File: config.mk
export PLATFORM = ihp-sg13g2
export DESIGN_NAME = eight_comparator_bcs
export DESIGN_NICKNAME = d
export VERILOG_FILES = /design/src/rtl/eight_comparator_bcs.sv
export SDC_FILE = /design/constraint.sdc
export NUM_CORES = 1
export LEC_CHECK = 0
export BUFFER_PORTS_ARGS = -buffer_cell sg13g2_buf_4
export CAP_MARGIN = 20
export CELL_PAD_IN_SITES_DETAIL_PLACEMENT = 1
export CELL_PAD_IN_SITES_GLOBAL_PLACEMENT = 1
export CORE_AREA = 35 35 98 101
export CTS_CLUSTER_SIZE = 4
export DETAILED_ROUTE_END_ITERATION = 10
export DIE_AREA = 0 0 133 136
export MAX_ROUTING_LAYER = Metal4
export PLACE_DENSITY_LB_ADDON = 0.1
export SLEW_MARGIN = 20
export SYNTH_ARGS = -nofsm -noshare
export SYNTH_HDL_FRONTEND = slang
export SYNTH_SLANG_ARGS = --single-unit
File: constraint.sdc
create_clock -name clk -period 0.8 [get_ports clk]
set_input_delay 0.08 -clock clk [delete_from_list [all_inputs] [get_ports clk]]
set_output_delay 0.08 -clock clk [all_outputs]
set_load 0.005 [all_outputs]
File: src/rtl/eight_comparator_bcs.sv
// eight_comparator_bcs: 8-bit unsigned magnitude comparator with registered flags.
//
// The compare is a ripple chain of eight identical bit slices. It runs from
// index 0 (the MSB, because operands are numbered big-endian) down to index 7
// (the LSB). The final slice result is registered, so the flags appear
// one cycle after a/b are sampled.
//
// Ports:
//   clk  in   rising-edge clock
//   rst  in   synchronous, active-high reset (flags -> e=1, l=0, as for a=b=0)
//   a    in   [0:7] operand A, unsigned, a[0] is the MSB
//   b    in   [0:7] operand B, unsigned, b[0] is the MSB
//   e    out  registered a == b
//   l    out  registered a <  b
//   g    out  registered a >  b (only when EIGHT_CMP_GT_EN is defined)
//
// Build option:
//   EIGHT_CMP_GT_EN  adds the registered greater-than flag g (resets to 0).
module eight_comparator_bcs (
  input  logic       clk,
  input  logic       rst,
  input  logic [0:7] a,
  input  logic [0:7] b,
  output logic       e,
  output logic       l
`ifdef EIGHT_CMP_GT_EN
  ,
  output logic       g
`endif
);

  logic eq7;
  logic lt7;
  logic e_q, e_d;
  logic l_q, l_d;

  // Ripple through the slices MSB first. Once a slice sees a difference, eq
  // drops and every lower slice is masked. So only the most significant
  // differing bit can set lt. A running pair of variables avoids a
  // self-referencing chain vector.
  always_comb begin
    logic eq_run;
    logic lt_run;
    eq_run = 1'b1;
    lt_run = 1'b0;
    for (int unsigned i = 0; i < 8; i++) begin
      // lt must use the incoming eq, so update it before eq.
      lt_run = lt_run | (eq_run & ~a[i] & b[i]);
      eq_run = eq_run & ~(a[i] ^ b[i]);
    end
    eq7 = eq_run;
    lt7 = lt_run;
  end

  always_comb begin
    e_d = eq7;
    l_d = lt7;
  end

  always_ff @(posedge clk) begin
    if (rst) begin
      e_q <= 1'b1;
      l_q <= 1'b0;
    end else begin
      e_q <= e_d;
      l_q <= l_d;
    end
  end

  assign e = e_q;
  assign l = l_q;

`ifdef EIGHT_CMP_GT_EN
  logic g_q, g_d;

  always_comb begin
    g_d = ~eq7 & ~lt7;
  end

  always_ff @(posedge clk) begin
    if (rst) begin
      g_q <= 1'b0;
    end else begin
      g_q <= g_d;
    end
  end

  assign g = g_q;
`endif

endmodule

Word level (Yosys, flattened, before mapping)
Index checks and enable logic that the tools add are counted.
{"block": "classes", "n_bitwise": 53}
{"operator": "$and 1x1->1", "count": 22}
{"operator": "$not 1->1", "count": 16}
{"operator": "$xor 1x1->1", "count": 8}
{"operator": "$or 1x1->1", "count": 7}
{"block": "totals", "elab_cells": 55, "register_bits": 2}

Logic depth before layout (Yosys ltp)
Gate-level depths: netlist (run 1).
{"block": "logic_depth", "word_depth": 11, "ltp_mapped": 5, "mapped_depth_nobuf": 5}

Worst setup path after synthesis (run 1)
No wires, ideal clock.
{"block": "synth_path", "kind": "input port to flip-flop", "from": "in b[4] (netlist bit)", "to": "reg e_q, in the netlist e", "path_slack_ns": 0.125, "stages": 5, "arrival_time_ns": 0.559, "path_cell_list": "nand2b_1 -> nor2b_1 -> nand4_1 -> nor4_1 -> or2_1"}
{"block": "synth_between", "elab_chain_len": 6}
{"item": "start, declared", "line": "23", "source": "input logic [0:7] b,"}
{"item": "$xor 1x1->1", "line": "49", "source": "eq_run = eq_run & ~(a[i] ^ b[i]);"}
{"item": "$not 1->1", "line": "49"}
{"item": "$and 1x1->1 (4 in series)", "line": "49"}
{"item": "end signal, assigned", "line": "62", "source": "e_q <= 1'b1;"}
{"item": "end signal, assigned", "line": "65", "source": "e_q <= e_d;"}
{"item": "end, declared", "line": "34", "source": "logic e_q, e_d;"}
Every way passes these cells.
A chain may end at the register's enable or synchronous reset.

Final worst setup path (run 1)
Ends and elaborated chain as after synthesis.

==> results.cfg, run 1 <==
[die]
die-area_um2 = 18090
die_w_um = 133
die_h_um = 136
pin_count = 20
tap_cells = 0
start_util = 0.1121
rows = 16
coreArea_um2 = 3803

[min_path]
min_path_type = in -> reg
min-delay-start = rst

[timing]
hold_violations = 0
drv_fanout = 0
final.period_utilization = 0.8549
setup_ws_ns = 0.1160
slew_headroom = 0.9444
rsz0062_at_grt = no
tightest_slew_ns = 0.1394
fmax_mhz = 1462
drv_slew = 0
min_period_ns = 0.6840
finalSetupViolCount = 0

[drt]
drc_errors = 0
route.metal4.wl_um = 21
antenna_left = 0
vias_per_cell = 4.766
drt_wl_total_um = 1654
metal3RoutedLength_um = 950
dr.pass1.iters = 4
metal2_length_um = 682
post_drt_wl_per_cell_um = 25.84
num_vias = 305
drt-initial-drc-count = 8

[layout]
ff_latch_area_um2 = 97.98
multi_input_area_um2 = 293.9
diodes = 0
drive_gt1_frac = 0.3594
syn2layout_area_growth_pct = 79.57
final_cells = 64
nets = 84
n_fill_cell = 302

[synthesis]
syn_area_um2 = 426.4
avgSynthCellArea_um2 = 11.52
ys_warn_count = 1
synth_mux_area_frac = 0
ys.flop_type = dfrbpq_1
synth_comb_area_leader = simple AND/OR/NAND/NOR gates
yosysSeqAreaShare = 0.2298
synthTopCellsByArea = dfrbpq_1, nand2b_1, xnor2_1
syn_inst = 37
synth_simple_gate_area_share = 0.3660
yosysTopAreaCellShare = 0.2298
ys_top_cells_by_count = inv_1, nand2b_1, nor2_1
synthXorXnorAreaFrac = 0.1362
synth-compound-area-share = 0.1872
yosysTopAreaCell = dfrbpq_1
yosysUniqueCellTypes = 17
ys_seq_elements = 2

[clock_tree]
path_clk_slew_ns = 0.02
tritoncts = done
h-tree-depth = 1
cts_hold_buf = 0
cts_root_buf = buf_2
clock_sinks = 2
cts_resized = 0
clockBufferDepth = 2
numCtsBuffers = 3
postCtsSetupRepairBufs = 0

[placement]
io_buffers = 19
pre_cts_slack_ns = -0.02570
place_congestion = 0.6072
placed_cells = 61

[worst_setup_path]
cp_max_fo = 2
crit_cells = 6
path_cells = buf_4, nand2b_1, nor2b_1, nand4_1, nor4_1, or2_1
worstPathBufferInverterCount = 1
start_kind = primary input
cp_slowest_cell = nor4_1
crit_path_end = e
worstSetupPathType = in -> reg
critPathTopFamily = simple AND/OR/NAND/NOR gates
max_stage_delay_ns = 0.15
startpoint = b[4]
cp.required_ns = 0.81
end_kind = flip-flop
arrival_ns = 0.69

[global_route]
track_usage = 0.01745
antenna_found_initial = 0
grt-ovfl-total = 0
grt_pass1_wl_um = 2318
grt_max_degree = 5
grt_pass1_vias = 342

[job]
drv_cap = 0

[pwr]
p_leak_nw = 188.6
power_density_nw_per_um2 = 476.2
peakVddDrop_v = 0.0005299

[run_status]
status = finished, final reports clean
==> where the power goes <==
part	total, mW	internal (mW)	switching (mW)
clock	0.102	0.0725	0.0297
sequential	0.144	0.142	0.00120
combinational	0.119	0.0753	0.0433
total	0.365	0.290	0.0742
==> metal layers <==
layer	GRT usage	vias up	part of all wire
Metal3	0.02482	2	0.57
Metal4	0	0	0.013
Metal2	0.02535	126	0.41
Metal1	-	177	-
Metal5	-	-	0
==> per-stage QoR <==
stage | setup TNS (ns) | power, mW | hold WS, ns | util | cell area [um^2]
floorplan | 0 | 0.1871 | 0.1888 | - | 433.6
global placement | -0.01111 | 0.2653 | 0.2869 | 0.1942 | 738.5
detailed placement | -0.02570 | 0.2648 | 0.2916 | 0.1942 | 738.5
CTS | 0 | 0.3689 | 0.1630 | 0.2013 | 765.7
global route | 0 | 0.3837 | 0.1611 | 0.2013 | 765.7
finish | 0 | 0.3646 | 0.1625 | 0.2013 | 765.7
==> cells in the final DEF, fill, tap and decap left out <==
cell type and instances:
a21oi_1 3, a221oi_1 1, a22oi_1 1, buf_1 4
buf_2 3, buf_4 19, dfrbpq_1 2, inv_1 5
nand2b_1 5, nand4_1 2, nor2_1 4, nor2b_1 2
nor2b_2 1, nor3_1 1, nor4_1 1, o21ai_1 3
or2_1 1, tiehi 2, xnor2_1 3, xor2_1 1
==> state kept, by name, summed over array words and instances, names as in the netlist <==
register	count
e	1
l	1
==> cell families (layout without fill, tap and decap cells) <==
family,count (synthesis),in the layout
AO/OA/AOI/OAI,8,8
buffers and inverters,5,31
flip-flops,2,2
XOR/XNOR,4,4
AND/OR/NAND/NOR,17,17
other,1,2
==> layout make-up <==
cell class                 instances  area share
timing repair buffer              23      0.3981
multi-input combinational         29      0.3839
sequential                         2      0.1280
clock buffer                       3     0.03555
inverter                           5     0.03555
tie                                2     0.01896
==> worst min-delay path by stage <==
stage,endpoint,slack (ns),depth (start not counted)
after floorplan,e,0.19,1
after global placement,e,0.29,2
after detailed placement,e,0.29,2
after CTS,e,0.16,2
after global routing,e,0.16,2
final,e,0.16,2
Note: power is estimated with default switching activity, not from simulation.
==> run 2, diff against run 1 <==
==> constraint.sdc (replaced) <==
create_clock -name clk -period 0.9 [get_ports clk]
set_input_delay 0.09 -clock clk [delete_from_list [all_inputs] [get_ports clk]]
set_output_delay 0.09 -clock clk [all_outputs]
set_load 0.005 [all_outputs]
==> run 2 against run 1 <==
Against the previous run: hold slack worse by 0.0013 ns; global-route usage rose by 0.12 points; clock-buffer cell count unchanged; power is 12% lower; utilization is 0.76 points lower; largest cell class is now multi-input gates; setup slack improved by 0.087 ns; final area decreased by 3.8%; via count decreased by 3.9%; cell count is 6.3% lower; sequential power down 11%; critical path depth did not move; first-iteration DRC count fell by 38%.
==> results.cfg, run 2 (synthesized netlist as in run 1, its figures left out) <==
[die]
rows = 16
die-area_um2 = 18090
tap_cells = 0
pin_count = 20
coreArea_um2 = 3803
die_w_um = 133
die_h_um = 136
start_util = 0.1121

[clock_tree]
postCtsSetupRepairBufs = 0
h-tree-depth = 1
cts_hold_buf = 0
path_clk_slew_ns = 0.02
clockBufferDepth = 2
cts_resized = 0
clock_sinks = 2
tritoncts = done
numCtsBuffers = 3
cts_root_buf = buf_2

[timing]
min_period_ns = 0.6967
rsz0062_at_grt = no
finalSetupViolCount = 0
drv_slew = 0
setup_tns_ns = 0
fmax_mhz = 1435
setup_ws_ns = 0.2033
final.period_utilization = 0.7741
hold_violations = 0
drv_fanout = 0
slew_headroom = 0.9423
tightest_slew_ns = 0.1447

[drt]
drc_errors = 0
drt_wl_total_um = 1646
drt-initial-drc-count = 5
vias_per_cell = 4.883
post_drt_wl_per_cell_um = 27.43
dr.pass1.iters = 2
num_vias = 293
antenna_left = 0

[global_route]
grt_pass1_vias = 360
grt-ovfl-total = 0
use_metal4 = 0
antenna_found_initial = 0
grt_pass1_wl_um = 2397
track_usage = 0.01869
grt_max_degree = 5
busiest_layer = Metal2
grt.metal3_usage = 0.02541
metal2_usage = 0.02865

[placement]
io_buffers = 19
place_congestion = 0.6054
post_dp_cell_area_um2 = 709.4
pre_cts_slack_ns = 0.05306

[pwr]
peakVddDrop_v = 0.0005840
power_density_nw_per_um2 = 437.6
p_leak_nw = 189.4

[layout]
diodes = 0
nets = 80
syn2layout_area_growth_pct = 72.77
final_core_util = 0.1937
drive_gt1_frac = 0.3833
fin_area_um2 = 736.6
layout_common_cells = buf_4, nand2b_1, inv_1
final_common_cell = buf_4

[worst_setup_path]
cp_max_fo = 2
arrival_ns = 0.71
worstSetupPathType = in -> reg
start_kind = primary input
end_kind = flip-flop
cp.required_ns = 0.91

[job]
drv_cap = 0

[run_status]
status = finished, final reports clean

[min_path]
min_path_type = in -> reg
[run 2: changes by cell type in the layout (fill, tap and decap cells not counted), sizes merged]
cell	change
buf	-4
[run 2: final timing paths]
kind,from,endpoint,slack (ns),depth (start not counted)
max,b[4],e,0.20,6
min,rst,e,0.16,2
[run 2: power by group]
part,switching (mW),internal (mW),total [mW]
logic,0.0369,0.0637,0.101
registers,0.00108,0.127,0.128
clock network,0.0294,0.0645,0.0940
total,0.0674,0.255,0.322
[run 2: area by class of cell]
class / count / area, um^2
Multi-Input combinational cell: 29 / 293.9
Inverter: 5 / 27.22
Fill cell: 305 / 3066
Timing Repair Buffer: 19 / 275.8
Sequential cell: 2 / 97.98
Clock buffer: 3 / 27.22
Tie cell: 2 / 14.52
[run 2: metal layers]
| metal | vias up | part of all wire | wire length [um] |
|---|---|---|---|
| Metal2 | 123 | 0.43 | 706 |
| Metal5 | - | 0 | 0 |
| Metal4 | 0 | 0 | 0 |
| Metal1 | 170 | - | - |
| Metal3 | 0 | 0.57 | 939 |
[run 2: worst max-delay path: stages]
cell and delay [ns]:
buf_4 0.07, nand2b_1 0.07, nor2b_1 0.10, nand4_1 0.12, nor4_1 0.16, or2_1 0.10
[run 2: per-stage QoR]
step | hold WS (ns) | power [mW] | cells
after floorplan | 0.1988 | 0.1663 | 38
after global placement | 0.2970 | 0.2316 | 57
after detailed placement | 0.2972 | 0.2311 | 57
after CTS | 0.1637 | 0.3274 | 60
after global routing | 0.1610 | 0.3413 | 60
final | 0.1611 | 0.3223 | 60
